[src/rtl/jtcop_gfx_romrsp.sv]
`default_nettype none
// ============================================================================
// Module   : jtcop_gfx_romrsp
// Brief    : Three-slot tile ROM responder with a one-entry cache per slot,
//            refilled from a 16-bit SDRAM bank via round-robin arbitration.
// Revision : 1.0 - initial release
// ============================================================================
module jtcop_gfx_romrsp #(
    parameter int             AW      = 17,
    parameter int             SAW     = 22,
    parameter logic [SAW-1:0] OFFSET0 = 22'h0,
    parameter logic [SAW-1:0] OFFSET1 = 22'h40000,
    parameter logic [SAW-1:0] OFFSET2 = 22'h80000
) (
    input  logic           clk,
    input  logic           rst,
    input  logic           slot0_cs,
    input  logic [AW-1:0]  slot0_addr,
    output logic [31:0]    slot0_dout,
    output logic           slot0_ok,
    input  logic           slot1_cs,
    input  logic [AW-1:0]  slot1_addr,
    output logic [31:0]    slot1_dout,
    output logic           slot1_ok,
    input  logic           slot2_cs,
    input  logic [AW-1:0]  slot2_addr,
    output logic [31:0]    slot2_dout,
    output logic           slot2_ok,
    output logic           sdram_req,
    output logic [SAW-1:0] sdram_addr,
    input  logic           sdram_ack,
    input  logic           data_rdy,
    input  logic [15:0]    data_read
);

    localparam logic [1:0] S_IDLE = 2'd0;
    localparam logic [1:0] S_REQ  = 2'd1;
    localparam logic [1:0] S_W0   = 2'd2;
    localparam logic [1:0] S_W1   = 2'd3;

    logic [2:0]     w_cs;
    logic [AW-1:0]  w_addr [3];
    logic [AW-1:0]  r_tag  [3];
    logic [31:0]    r_data [3];
    logic [2:0]     r_valid, r_ok, w_hit, w_miss;

    logic [1:0]     r_state, w_state_nxt;
    logic [1:0]     r_ptr, r_slot, w_c1, w_c2, w_c3, w_pick;
    logic           w_any;
    logic [AW-1:0]  r_addr;
    logic [15:0]    r_low;
    logic           r_req;
    logic [SAW-1:0] r_sdaddr, w_base, w_sdaddr_nxt;

    assign w_cs      = {slot2_cs, slot1_cs, slot0_cs};
    assign w_addr[0] = slot0_addr;
    assign w_addr[1] = slot1_addr;
    assign w_addr[2] = slot2_addr;

    // Hit compares against the tag as it stands this cycle, so a refill
    // landing now only shows up as ok on the following clock.
    generate
        for (genvar i = 0; i < 3; i++) begin : g_slot
            assign w_hit[i]  = w_cs[i] & r_valid[i] & (w_addr[i] == r_tag[i]);
            assign w_miss[i] = w_cs[i] & ~w_hit[i];
        end
    endgenerate

    function automatic logic [1:0] f_next(input logic [1:0] s);
        return (s == 2'd2) ? 2'd0 : s + 2'd1;
    endfunction

    // Round-robin: search starts at the slot after the last one served.
    always_comb begin
        w_c1  = f_next(r_ptr);
        w_c2  = f_next(w_c1);
        w_c3  = f_next(w_c2);
        w_any = |w_miss;
        if (w_miss[w_c1])      w_pick = w_c1;
        else if (w_miss[w_c2]) w_pick = w_c2;
        else                   w_pick = w_c3;
        case (w_pick)
            2'd0:    w_base = OFFSET0;
            2'd1:    w_base = OFFSET1;
            default: w_base = OFFSET2;
        endcase
        w_sdaddr_nxt = w_base + SAW'({w_addr[w_pick], 1'b0});
    end

    always_comb begin
        w_state_nxt = r_state;
        case (r_state)
            S_IDLE:  if (w_any)     w_state_nxt = S_REQ;
            S_REQ:   if (sdram_ack) w_state_nxt = data_rdy ? S_W1 : S_W0;
            S_W0:    if (data_rdy)  w_state_nxt = S_W1;
            S_W1:    if (data_rdy)  w_state_nxt = S_IDLE;
            default:                w_state_nxt = S_IDLE;
        endcase
    end

    always_ff @(posedge clk) begin
        if (rst) r_state <= S_IDLE;
        else     r_state <= w_state_nxt;
    end

    always_ff @(posedge clk) begin
        if (rst) begin
            r_valid  <= '0;
            r_ok     <= '0;
            r_ptr    <= 2'd2;
            r_slot   <= 2'd0;
            r_addr   <= '0;
            r_low    <= '0;
            r_req    <= 1'b0;
            r_sdaddr <= '0;
            for (int i = 0; i < 3; i++) begin
                r_tag[i]  <= '0;
                r_data[i] <= '0;
            end
        end else begin
            r_ok <= w_hit;
            case (r_state)
                S_IDLE: if (w_any) begin
                    r_slot   <= w_pick;
                    r_addr   <= w_addr[w_pick];
                    r_ptr    <= w_pick;
                    r_req    <= 1'b1;
                    r_sdaddr <= w_sdaddr_nxt;
                end
                S_REQ: if (sdram_ack) begin
                    r_req <= 1'b0;
                    if (data_rdy) r_low <= data_read;
                end
                S_W0: if (data_rdy) r_low <= data_read;
                S_W1: if (data_rdy) begin
                    r_tag[r_slot]   <= r_addr;
                    r_data[r_slot]  <= {data_read, r_low};
                    r_valid[r_slot] <= 1'b1;
                end
                default: ;
            endcase
        end
    end

    assign slot0_ok   = r_ok[0];
    assign slot1_ok   = r_ok[1];
    assign slot2_ok   = r_ok[2];
    assign slot0_dout = r_data[0];
    assign slot1_dout = r_data[1];
    assign slot2_dout = r_data[2];
    assign sdram_req  = r_req;
    assign sdram_addr = r_sdaddr;

endmodule
`default_nettype wire
[config.mk]
export PLATFORM = asap7
export DESIGN_NAME = jtcop_gfx_romrsp
export DESIGN_NICKNAME = d
export VERILOG_FILES = /design/src/rtl/jtcop_gfx_romrsp.sv
export SDC_FILE = /design/constraint.sdc
export NUM_CORES = 1
export LEC_CHECK = 0
export BUFFER_PORTS_ARGS = -buffer_cell BUFx2_ASAP7_75t_R
export CORE_ASPECT_RATIO = 0.6
export CORE_MARGIN = 1
export CORE_UTILIZATION = 45
export CORNER = WC
export CTS_CLUSTER_SIZE = 8
export DETAILED_ROUTE_END_ITERATION = 6
export PLACE_DENSITY_LB_ADDON = 0.25
export SLEW_MARGIN = 20
export SYNTH_ARGS = -nofsm -noshare
export SYNTH_HDL_FRONTEND = slang
export SYNTH_SLANG_ARGS = --single-unit
[constraint.sdc]
# times in ps, capacitances in fF
create_clock -name clk -period 570 [get_ports clk]
set_input_delay 57 -clock clk [delete_from_list [all_inputs] [get_ports clk]]
set_output_delay 57 -clock clk [all_outputs]
set_load 2 [all_outputs]
* Word-level counts from Yosys, hierarchy flattened *
Memories as Yosys holds them, arrays and structs flattened.
Index checks and enable logic that the tools add are counted.

cells by class
  add/sub/neg operators = 4
  magnitude comparators = 5
  eq/ne operators = 14
  mux-type cells = 39
  reduce and logical (&&, ||, !) cells = 13
  bitwise operators = 14

operators with widths
  operator                                                              count
  17-bit == test                                                        3
  17-bit 2-to-1 mux                                                     3
  20-bit one-hot mux with 2 select lines                                1
  17-bit binary-select mux with 2-bit select                            1
  16-bit 2-to-1 mux                                                     2
  32-bit 2-to-1 mux                                                     1
  16-bit one-hot mux with 2 select lines                                1
  32-bit OR reduction                                                   1
  22-bit by 18-bit adder with 22-bit output                             1
  2-bit 2-to-1 mux                                                      11
  17-bit OR reduction                                                   1
  1-bit 2-to-1 mux                                                      14
  2-bit == test, second input constant                                  5
  1-bit bitwise AND                                                     9
  2-bit by 3-bit < comparator with 1-bit output, second input constant  3
  2-bit != test, second input constant                                  4
  2-bit one-hot mux with 4 select lines                                 1
  2-bit by 1-bit adder with 2-bit output, second input constant         3
  2-bit AND reduction                                                   3
  1-bit binary-select mux with 2-bit select                             2
  2-bit by 1-bit == test with 1-bit output, second input constant       2
  2-bit zero test                                                       2
  4-bit AND reduction                                                   1
  2-bit nonzero test                                                    2
  other kinds (10)                                                      12

storage, ports and cells
  flip-flop bits (word level) = 68
  memories kept = 2
  word-level logic and storage cells = 100
  memory bits (writable) = 147
  bits of input ports = 74

memory list
  memory  depth  bits a word  read ports  clocked after memory_dff  write ports  line  RTL
  r_data  3      32           3           0                         3            44    logic [31:0] r_data [3];
  r_tag   3      17           3           0                         3            43    logic [AW-1:0] r_tag [3];

* Depth between registers and ports, before layout *
Gate-level depths: netlist (run 1).
An unclocked memory read counts as a cell.

  word-level depth = 14
  depth in mapped cells = 10

* Worst setup path before layout (run 1) *
Ideal clock, no wire load.

  kind = register to register
  start point = memory r_tag[2][11]
  end point = register r_addr[10]
  clock period less this slack = 553.0 ps
  path buffers = 3
  required time = 542.7 ps
  setup slack = 17.0 ps
  data arrival time = 525.7 ps
  setup time = 27.3 ps
  cell stages (with the launch flop) = 11
  path through = DFFHQNx1 XNOR2x2 OR4x1 OR4x1 OA211x2 AO32x1 BUFx6f NOR3x2 BUFx6f AO32x1 BUFx3

RTL lines
  what                    line  RTL
  start: declaration      43
  end signal: assignment  125   r_addr <= w_addr[w_pick];
  end: declaration        50    logic [AW-1:0] r_addr;

==> results of run 1 <==
==> cells by family after synthesis <==
logic type             after synthesis  synth area share (%)
AO/OA/AOI/OAI                      308                 26.85
buffers and inverters              241                 10.61
AND/OR/NAND/NOR                    236                 16.38
flip-flops                         192                 41.82
XOR/XNOR                            36                 4.312
other                                1               0.03267
==> flip-flops by register name, summed over array words and instances, names as in the netlist <==
| register | flops |
|---|---|
| sdram_req | 1 |
| r_valid | 3 |
| r_state | 2 |
| r_data | 96 |
| sdram_addr | 3 |
| r_addr | 16 |
| r_ok | 3 |
| r_low | 16 |
| r_ptr | 1 |
| r_tag | 51 |
==> worst paths after layout <==
kind / from / end / depth (start not counted)
setup / recovery: r_tag[0][8]$_SDFFCE_PN0P_ / sdram_addr[17]$_SDFFE_PP0P_ / 7
hold / removal: sdram_ack / r_state[1]$_SDFFE_PP0P_ / 3
setup reg to reg: r_tag[0][8]$_SDFFCE_PN0P_ / sdram_addr[17]$_SDFFE_PP0P_ / 7
hold reg to reg: r_valid[2]$_SDFFE_PP0P_ / r_valid[2]$_SDFFE_PP0P_ / 1
==> synth_stat cells, drive strengths merged, types with 3 or more instances <==
cell	instances
OR4	10
AO21	74
AND5	7
BUF	105
AND4	29
DFFHQN	192
OAI21	102
OR2	9
XOR2	21
AO211	3
NOR2	6
INV	136
XNOR2	15
OA21	54
AND3	12
AO31	19
OR3	124
OA211	25
AO32	18
AOI22	3
AND2	4
NAND2	31
==> worst max-delay path, cell delays in order (launching register included) <==
cell	delay (ps)
DFFHQNx1	84
XOR2x2	61
AND4x1	45
AND5x1	77
AO211x2	97
AND3x4	69
NOR3x2	53
AO32x1	63
==> cell type report <==
cell class	instances	area [um2]	share of cell area (%)
Tap cell	98	2.858	1.816
Clock inverter	6	1.706	1.084
Timing Repair Buffer	245	18.98	12.06
Sequential cell	192	55.99	35.57
Multi-Input combinational cell	580	63.66	40.44
Inverter	136	5.978	3.798
Tie cell	3	0.1312	0.08337
Clock buffer	26	8.092	5.141
==> per-layer routing <==
metal / vias to the layer above / track usage [%] / share of wire (%)
M5: 2 / 2.409 / 3.0
M1: 3777 / - / -
M2: 5746 / 33.60 / 46
M7: - / 0 / 0
M3: 886 / 17.75 / 38
M4: 154 / 5.567 / 14
M6: 0 / 0 / 0.11
==> power groups by stage <==
stage / Sequential [mW] / Combinational (mW) / Clock [mW]
floorplan: 0.358 / 0.0860 / 0
global placement: 0.366 / 0.105 / 0
detailed placement: 0.366 / 0.105 / 0
CTS: 0.356 / 0.107 / 0.385
global route: 0.357 / 0.115 / 0.397
finish: 0.357 / 0.111 / 0.385
==> stage by stage <==
step,setup slack (ps),TNS [ps],cells
6_report,-0.9662,-0.9662,1286
5_1_grt,0.1979,0,1286
4_1_cts,4.502,0,1276
3_5_place_dp,16.00,0,1227
3_3_place_gp,18.06,0,1227
2_1_floorplan,16.97,0,1016
==> repair_timing <==
| action | in CTS | in global routing |
|---|---|---|
| endpoints found under the setup margin | 0 | 16 |
| setup buffers | 0 | 2 |
| hold buffers | 17 | 6 |
| endpoints found under the hold margin | 54 | 6 |
==> run summary, run 1 <==
Yosys top cell area share = 41.82%
Finished Core Util = 53.60%
RSZ-0062 raised after global routing = false
Slew @ Worst Pin = 238.2 ps
CP Launch Type = register
Clk slew on worst S/H paths = 21 ps
Commonest non-fill, non-tap cell in the layout = BUFx2
IO Pins = 196
Tmin final = 571.0 ps
Skew-Pair Late Insertion Delay = 118 ps
H-tree depth = 4
CP endpoint kind = register
Fin Hold WS = 2.455 ps
HP Class = input pin to register
Clock power share = 45.1%
Vias in the first global route = 9081
Wire length per cell = 2.928 um
Final #Nets = 1249
CTS tree = built
Final setup fails = 1
Routed vias/inst = 8.215
Routability Congestion = 0.6079
Failing checks = negative setup slack
WL M3 = 1421 um
Final Max Tran Viols = 0
Synth Flop Type = DFFHQNx1
Die span in x = 24.27 um
Relative slew slack = 25.55%
Initial Util = 45.60%
CTS Root Buffer Type = BUFx8
Hold Vio Cnt, Final = 0
Switching Fraction = 25.69%
Yosys cell types = 39
Syn Inst Count = 1014
Yosys reg bits = 192
M2 WL = 1714 um
# rows = 49
DR WL M4 = 510 um
Seq/Total Area, Yosys = 41.82%
Critical setup path kind = register to register
CP Max Fanout = 19
Placed cell area = 145.1 um2
Fraction of layout cells with a size suffix above 1 = 36.62%
Period utilisation layout = 100.2%
DRT Pass-1 Iters = 4
Cell taking the most area after synthesis = DFFHQNx1
Fraction of registers with async set or reset after synthesis = 0%
Fin area = 157.4 um2
Maximum clock path buffer count = 2
Iteration-0 DRC Markers = 349
Vias = 10570
VDD IR max = 2.901 mV
Net Sw Power = 218.9 uW
Number of remaining DRC errors = 0
Diode count = 0
Largest net degree at the start of global routing = 104
Final Power = 852.2 uW
Buffers on Ports = 192
Final worst slack = -0.9662 ps
Sequential share of power = 41.8%
Largest cells by area after synthesis = DFFHQNx1 42%, OAI21x1 8.9%, OR3x1 8.1%
Post_cts resized = 0
Pwr/cell area = 5414 nW/um2
CTS Buf Count = 17
Core Area = 293.6 um2
Critical Path AT = 675 ps
Syn_area_per_cell = 0.1320 um2
Int Pwr = 631.1 uW
R2r setup slk = -1 ps
First-pass GRT wire length = 5376 um
Post-DP HPWL = 2729 um
GRT Util Overall = 11.99%
Comb power frac = 13.0%
ANT nets after route = 0
Clock net sink count = 192
Fillers = 1488
Most frequent cells in the layout = 229 x BUFx2, 192 x DFFHQNx1, 135 x INVx1
Clk_skew = 10.79 ps
Leakage = 2184 nW
Max frequency = 1751 MHz
DIE HEIGHT = 15.36 um
Die ar. = 372.8 um2
Final WL = 3765 um
Worst EP required = 674 ps
P&R area growth vs syn = 17.55%
GRT overflow = 0
Synth warn = 1
Mapped cell area = 133.9 um2
Max-Cap Viols = 0
Result of the run = finished, violations left
(Power assumes the default switching activity.)
==> run 2: changes to the inputs <==
--- a/config.mk
+++ b/config.mk
@@ -12,6 +12,7 @@
 export CORNER = WC
 export CTS_CLUSTER_SIZE = 8
 export DETAILED_ROUTE_END_ITERATION = 6
+export HOLD_SLACK_MARGIN = 5.0
 export PLACE_DENSITY_LB_ADDON = 0.25
 export SLEW_MARGIN = 20
 export SYNTH_ARGS = -nofsm -noshare
==> run 2 against run 1 <==
  * The flow now finishes without violations
  * Total power rose by 0.11%
  * Utilization is 0.25 points higher
  * Critical path depth unchanged
  * Wire length did not move
  * Fmax up 0.71%
  * Sequential power about the same
  * Sequential cell count unchanged
  * Cell area increased by 0.46%
  * Via count is 0.63% lower
  * Non-clock buffer count grew 10
  * Hold slack better by 7.1 ps
==> run summary, run 2 (same netlist as run 1, synthesis figures left out) <==
Result of the run = complete, no violations (was finished, violations left)
Final Max Tran Viols = 0 (unchanged)
Largest net degree at the start of global routing = 104 (unchanged)
Clk_skew = 11.03 ps (was 10.79 ps)
CP endpoint kind = register (unchanged)
Routed vias/inst = 8.100 (was 8.215)
Iteration-0 DRC Markers = 357 (was 349)
Initial Util = 45.60% (unchanged)
Core Area = 293.6 um2 (unchanged)
Post_cts resized = 0 (unchanged)
GRT Util Overall = 12.01% (was 11.99%)
Comb power frac = 13.1% (was 13.0%)
CTS tree = built (unchanged)
Critical setup path kind = register to register (unchanged)
CTS Buf Count = 17 (unchanged)
DIE HEIGHT = 15.36 um (unchanged)
Commonest non-fill, non-tap cell in the layout = BUFx2 (unchanged)
Clock power share = 45.1% (about the same)
Reg2Reg Depth = 7 (unchanged)
VDD IR max = 2.905 mV (was 2.901 mV)
Die ar. = 372.8 um2 (unchanged)
Routability Congestion = 0.6079 (unchanged)
Most frequent cells in the layout = 239 x BUFx2, 192 x DFFHQNx1, 135 x INVx1 (was 229 x BUFx2, 192 x DFFHQNx1, 135 x INVx1)
Sequential share of power = 41.8% (about the same)
Relative slew slack = 23.06% (was 25.55%)
Final setup fails = 0 (was 1)
Pwr/cell area = 5395 nW/um2 (was 5414 nW/um2)
IO Pins = 196 (unchanged)
Fraction of layout cells with a size suffix above 1 = 37.15% (was 36.62%)
Tmin final = 567.0 ps (was 571.0 ps)
Top Registers = r_data: 96 flops, r_tag: 51 flops (unchanged)
Vias = 10500 (was 10570)
Skew-Pair Late Insertion Delay = 118 ps (about the same)
CP Launch Type = register (unchanged)
Buffers on Ports = 192 (unchanged)
Die span in x = 24.27 um (unchanged)
Vias in the first global route = 9131 (was 9081)
ANT nets after route = 0 (unchanged)
DRT Pass-1 Iters = 4 (unchanged)
Clk slew on worst S/H paths = 22 ps (was 21 ps)
Final #Nets = 1259 (was 1249)
Post-DP HPWL = 2729 um (unchanged)
Int Pwr = 631.7 uW (was 631.1 uW)
Net Sw Power = 219.2 uW (was 218.9 uW)
CP Max Fanout = 19 (unchanged)
Critical Path AT = 670 ps (was 675 ps)
Slew @ Worst Pin = 246.2 ps (was 238.2 ps)
Reg with most FFs = r_data (unchanged)
Largest register FFs = 96 (unchanged)
Maximum clock path buffer count = 2 (unchanged)
Switching Fraction = 25.69% (about the same)
Number of remaining DRC errors = 0 (unchanged)
P&R area growth vs syn = 18.10% (was 17.55%)
HP Class = input pin to register (unchanged)
Max-Cap Viols = 0 (unchanged)
Period utilisation layout = 99.47% (was 100.2%)
Leakage = 2193 nW (was 2184 nW)
Final WL = 3765 um (unchanged)
Wire length per cell = 2.905 um (was 2.928 um)
GRT overflow = 0 (unchanged)
Worst hold path cell count = 3 (unchanged)
TNS Setup = 0 ps (was -0.9662 ps)
First-pass GRT wire length = 5392 um (was 5376 um)
H-tree depth = 4 (unchanged)
Hold Vio Cnt, Final = 0 (unchanged)
Diode count = 0 (unchanged)
Fin Hold WS = 9.560 ps (was 2.455 ps)
CTS Root Buffer Type = BUFx8 (unchanged)
Worst EP required = 673 ps (was 674 ps)
Max frequency = 1764 MHz (was 1751 MHz)
# rows = 49 (unchanged)
RSZ-0062 raised after global routing = false (unchanged)
Clock net sink count = 192 (unchanged)
run 2: changes by cell type in the layout (fill, tap and decap cells not counted), sizes merged:
cell / delta
BUF: +10
run 2: path summary, 6_finish.rpt:
check	startpoint	end	slack [ps]
min	slot2_addr[16]	sdram_addr[17]$_SDFFE_PP0P_	10
min reg2reg	r_valid[2]$_SDFFE_PP0P_	r_valid[2]$_SDFFE_PP0P_	79
max	r_tag[0][8]$_SDFFCE_PN0P_	sdram_addr[17]$_SDFFE_PP0P_	3
max reg2reg	r_tag[0][8]$_SDFFCE_PN0P_	sdram_addr[17]$_SDFFE_PP0P_	3
run 2: per-stage QoR:
stage	setup slack (ps)	util, %	power [mW]	instance area (um2)	instances
after floorplan	16.97	-	0.4441	134.0	1016
final	3.043	53.85	0.8531	158.1	1296
after global placement	18.06	49.40	0.4708	145.1	1227
after global routing	0.1979	53.85	0.8692	158.1	1296
after CTS	4.502	53.41	0.8493	156.8	1286
after detailed placement	16.00	49.40	0.4710	145.1	1227
run 2: worst max-delay path: stages (launching register included):
cell	delay, ps
DFFHQNx1	84
XOR2x2	61
AND4x1	45
AND5x1	77
AO211x2	96
AND3x4	68
NOR3x2	52
AO32x1	64
run 2: layer usage:
layer | share of wire (%) | global-route usage [%] | up-vias | wire (um)
M7 | 0 | 0 | - | 0
M6 | 0 | 0 | 0 | 0
M5 | 2.9 | 2.386 | 0 | 111
M4 | 13 | 5.671 | 147 | 503
M3 | 38 | 17.81 | 862 | 1417
M2 | 46 | 33.58 | 5692 | 1733
M1 | - | - | 3797 | -
run 2: layout make-up:
| class | instances | area (um2) |
|---|---|---|
| Clock inverter | 6 | 1.706 |
| Sequential cell | 192 | 55.99 |
| Clock buffer | 26 | 8.092 |
| Timing Repair Buffer | 255 | 19.71 |
| Tie cell | 3 | 0.1312 |
| Multi-Input combinational cell | 580 | 63.66 |
| Fill cell | 1486 | 135.5 |
| Inverter | 136 | 5.978 |
| Tap cell | 98 | 2.858 |
run 2: what timing repair did:
action | in CTS | in global routing
hold endpoints to repair | 75 | 6
endpoints found under the setup margin | 0 | 16
hold buffers | 27 | 6
setup buffers | 0 | 2
run 2: power groups by stage:
stage | clock network, mW | registers [mW] | logic [mW]
floorplan | 0 | 0.358 | 0.0860
global placement | 0 | 0.366 | 0.105
detailed placement | 0 | 0.366 | 0.105
CTS | 0.385 | 0.356 | 0.108
global route | 0.397 | 0.357 | 0.116
finish | 0.385 | 0.357 | 0.112
==> run 3: changes to the inputs <==
--- a/config.mk
+++ b/config.mk
@@ -5,6 +5,7 @@
 export SDC_FILE = /design/constraint.sdc
 export NUM_CORES = 1
 export LEC_CHECK = 0
+export ABC_AREA = 1
 export BUFFER_PORTS_ARGS = -buffer_cell BUFx2_ASAP7_75t_R
 export CORE_ASPECT_RATIO = 0.6
 export CORE_MARGIN = 1
==> run 3 against run 2 <==
  * Critical path depth increased by 5
  * Sequential power increased by 9.5%
  * Wire length decreased by 6.8%
  * Clock-buffer cell count decreased by 5
  * Die area increased by 3.0%
  * Setup slack improved by 21 ps
  * Synthesized cell count increased by 14%
  * Total power increased by 25%
  * Critical path type unchanged
==> run summary, run 3 <==
Result of the run = complete, no violations (unchanged)
Slew @ Worst Pin = 242.9 ps (was 246.2 ps)
Diode count = 0 (unchanged)
Count leader, synth = INVx1 (was DFFHQNx1)
Post-DP HPWL = 2667 um (was 2729 um)
Max-Cap Viols = 0 (unchanged)
Reg with most FFs = r_data (unchanged)
TNS Setup = 0 ps (unchanged)
Buffers on Ports = 192 (unchanged)
Hold Vio Cnt, Final = 0 (unchanged)
Critical setup path kind = register to register (unchanged)
Max frequency = 1833 MHz (was 1764 MHz)
Routed vias/inst = 7.571 (was 8.100)
Fin Hold WS = 10.08 ps (was 9.560 ps)
Top Registers = r_data: 96 flops, r_tag: 51 flops (unchanged)
Clk slew on worst S/H paths = 21 ps (was 22 ps)
Wire length per cell = 2.658 um (was 2.905 um)
Multi-input gate area = 54.95 um2 (was 63.66 um2)
Vias in the first global route = 8646 (was 9131)
Final setup fails = 0 (unchanged)
VDD IR max = 2.561 mV (was 2.905 mV)
CP Launch Type = register (unchanged)
Post-CTS Setup Bufs = 0 (unchanged)
Seq/Total Area, Yosys = 40.45% (was 41.82%)
Die span in x = 24.64 um (was 24.27 um)
Pwr/cell area = 6985 nW/um2 (was 5395 nW/um2)
Relative slew slack = 24.10% (was 23.06%)
Core Area = 304.7 um2 (was 293.6 um2)
Largest cells by area after synthesis = DFFHQNx1 40%, AO32x1 12%, BUFx2 12% (was DFFHQNx1 42%, OAI21x1 8.9%, OR3x1 8.1%)
First-pass GRT wire length = 5087 um (was 5392 um)
ANT nets after route = 0 (unchanged)
Commonest non-fill, non-tap cell in the layout = BUFx2 (unchanged)
Largest net degree at the start of global routing = 62 (was 104)
Critical Path AT = 636 ps (was 670 ps)
Synth warn = 1 (unchanged)
Skew-Pair Late Insertion Delay = 116 ps (was 118 ps)
Cell taking the most area after synthesis = DFFHQNx1 (unchanged)
Final Max Tran Viols = 0 (unchanged)
CP endpoint kind = register (unchanged)
Fillers = 1630 (was 1486)
Syn Inst Count = 1154 (was 1014)
Maximum clock path buffer count = 2 (unchanged)
P&R area growth vs syn = 9.892% (was 18.10%)
Clk_skew = 10.49 ps (was 11.03 ps)
Synth Flop Type = DFFHQNx1 (unchanged)
Die ar. = 384.0 um2 (was 372.8 um2)
GRT Util Overall = 10.91% (was 12.01%)
Vias = 9994 (was 10500)
Yosys top cell area share = 40.45% (was 41.82%)
CP Max Fanout = 5 (was 19)
Worst EP required = 660 ps (was 673 ps)
Leakage = 1845 nW (was 2193 nW)
Iteration-0 DRC Markers = 251 (was 357)
Post-place setup slack = 30.71 ps (was 16.00 ps)
Yosys reg bits = 192 (unchanged)
Number of remaining DRC errors = 0 (unchanged)
H-tree depth = 4 (unchanged)
# rows = 50 (was 49)
CTS Root Buffer Type = BUFx8 (unchanged)
Initial Util = 45.42% (was 45.60%)
Final WL = 3508 um (was 3765 um)
Routability Congestion = 0.5857 (was 0.6079)
Fraction of registers with async set or reset after synthesis = 0% (unchanged)
Syn_area_per_cell = 0.1199 um2 (was 0.1320 um2)
HP Class = input pin to register (unchanged)
DIE HEIGHT = 15.59 um (was 15.36 um)
Final worst slack = 24.33 ps (was 3.043 ps)
GRT overflow = 0 (unchanged)
Final #Nets = 1281 (was 1259)
Fraction of layout cells with a size suffix above 1 = 30.33% (was 37.15%)
Mapped cell area = 138.4 um2 (was 133.9 um2)
CTS tree = built (unchanged)
Post_cts resized = 0 (unchanged)
DRT Pass-1 Iters = 4 (unchanged)
Clock net sink count = 192 (unchanged)
Period utilisation layout = 95.73% (was 99.47%)
CTS Buf Count = 17 (unchanged)
Hold buffers post-CTS = 34 (was 27)
Largest register FFs = 96 (unchanged)
FF/Latch Area = 55.99 um2 (unchanged)
Synth cell count leaders = 235 x INVx1, 224 x BUFx2, 192 x DFFHQNx1 (was 192 x DFFHQNx1, 136 x INVx1, 124 x OR3x1)
Most frequent cells in the layout = 248 x BUFx2, 235 x INVx1, 192 x DFFHQNx1 (was 239 x BUFx2, 192 x DFFHQNx1, 135 x INVx1)
IO Pins = 196 (unchanged)
RSZ-0062 raised after global routing = false (unchanged)
Yosys cell types = 34 (was 39)
Tmin final = 545.7 ps (was 567.0 ps)
run 3: cells by family (layout without fill, tap and decap cells):
| family | after synthesis | count (layout) | synth area share [%] |
|---|---|---|---|
| buf+inv | 466 | 530 | 19.81 |
| compound gates | 256 | 256 | 22.10 |
| simple gates | 210 | 210 | 14.24 |
| flops | 192 | 192 | 40.45 |
| xor+xnor | 29 | 29 | 3.360 |
| other cells | 1 | 3 | 0.03160 |
run 3: layout make-up:
class | instances | share of cell area (%)
Clock buffer | 21 | 3.949
Clock inverter | 11 | 1.179
Inverter | 238 | 6.911
Multi-Input combinational cell | 495 | 36.13
Sequential cell | 192 | 36.81
Tap cell | 100 | 1.917
Tie cell | 3 | 0.08627
Timing Repair Buffer | 260 | 13.02
run 3: path summary, 6_finish.rpt:
path | startpoint | to | slack (ps) | cells after the start
worst max register to register | r_tag[2][3]$_SDFFCE_PN0P_ | r_state[1]$_SDFFE_PP0P_ | 24 | 12
worst min register to register | r_data[0][31]$_SDFFCE_PN0P_ | r_data[0][31]$_SDFFCE_PN0P_ | 94 | 2
worst min-delay path | slot0_addr[0] | r_addr[0]$_SDFFE_PP0P_ | 10 | 5
worst max-delay path | r_tag[2][3]$_SDFFCE_PN0P_ | r_state[1]$_SDFFE_PP0P_ | 24 | 12
run 3: stage by stage:
step	area, um2	util [%]	power [mW]	std cells
floorplan	138.5	-	0.6711	1156
global placement	141.0	46.26	0.7341	1249
detailed placement	141.0	46.26	0.7345	1249
CTS	151.3	49.64	1.053	1315
global route	152.1	49.91	1.095	1320
finish	152.1	49.91	1.062	1320
run 3: worst max-delay path: stages, from the launching register on:
cell,delay [ps]
DFFHQNx1,103
NOR2x1,38
NOR2x1,26
NAND2x1,24
NOR2x1,21
NAND3x1,32
OAI21x1,26
AND2x2,37
AOI21x1,43
BUFx2,56
AO21x1,42
OR2x2,40
OA21x2,32
run 3: where the power goes:
group	internal [mW]	switching, mW	leakage [nW]	total, mW
combinational	0.123	0.225	1200	0.349
sequential	0.372	0.0181	491	0.391
clock	0.186	0.136	150	0.322
run 3: metal layers:
layer | track usage [%] | wire (um) | vias up
M1 | - | - | 3748
M7 | 0 | 0 | -
M3 | 15.36 | 1249 | 753
M2 | 30.95 | 1593 | 5350
M4 | 4.952 | 532 | 143
M6 | 0 | 0 | 0
M5 | 3.096 | 132 | 0
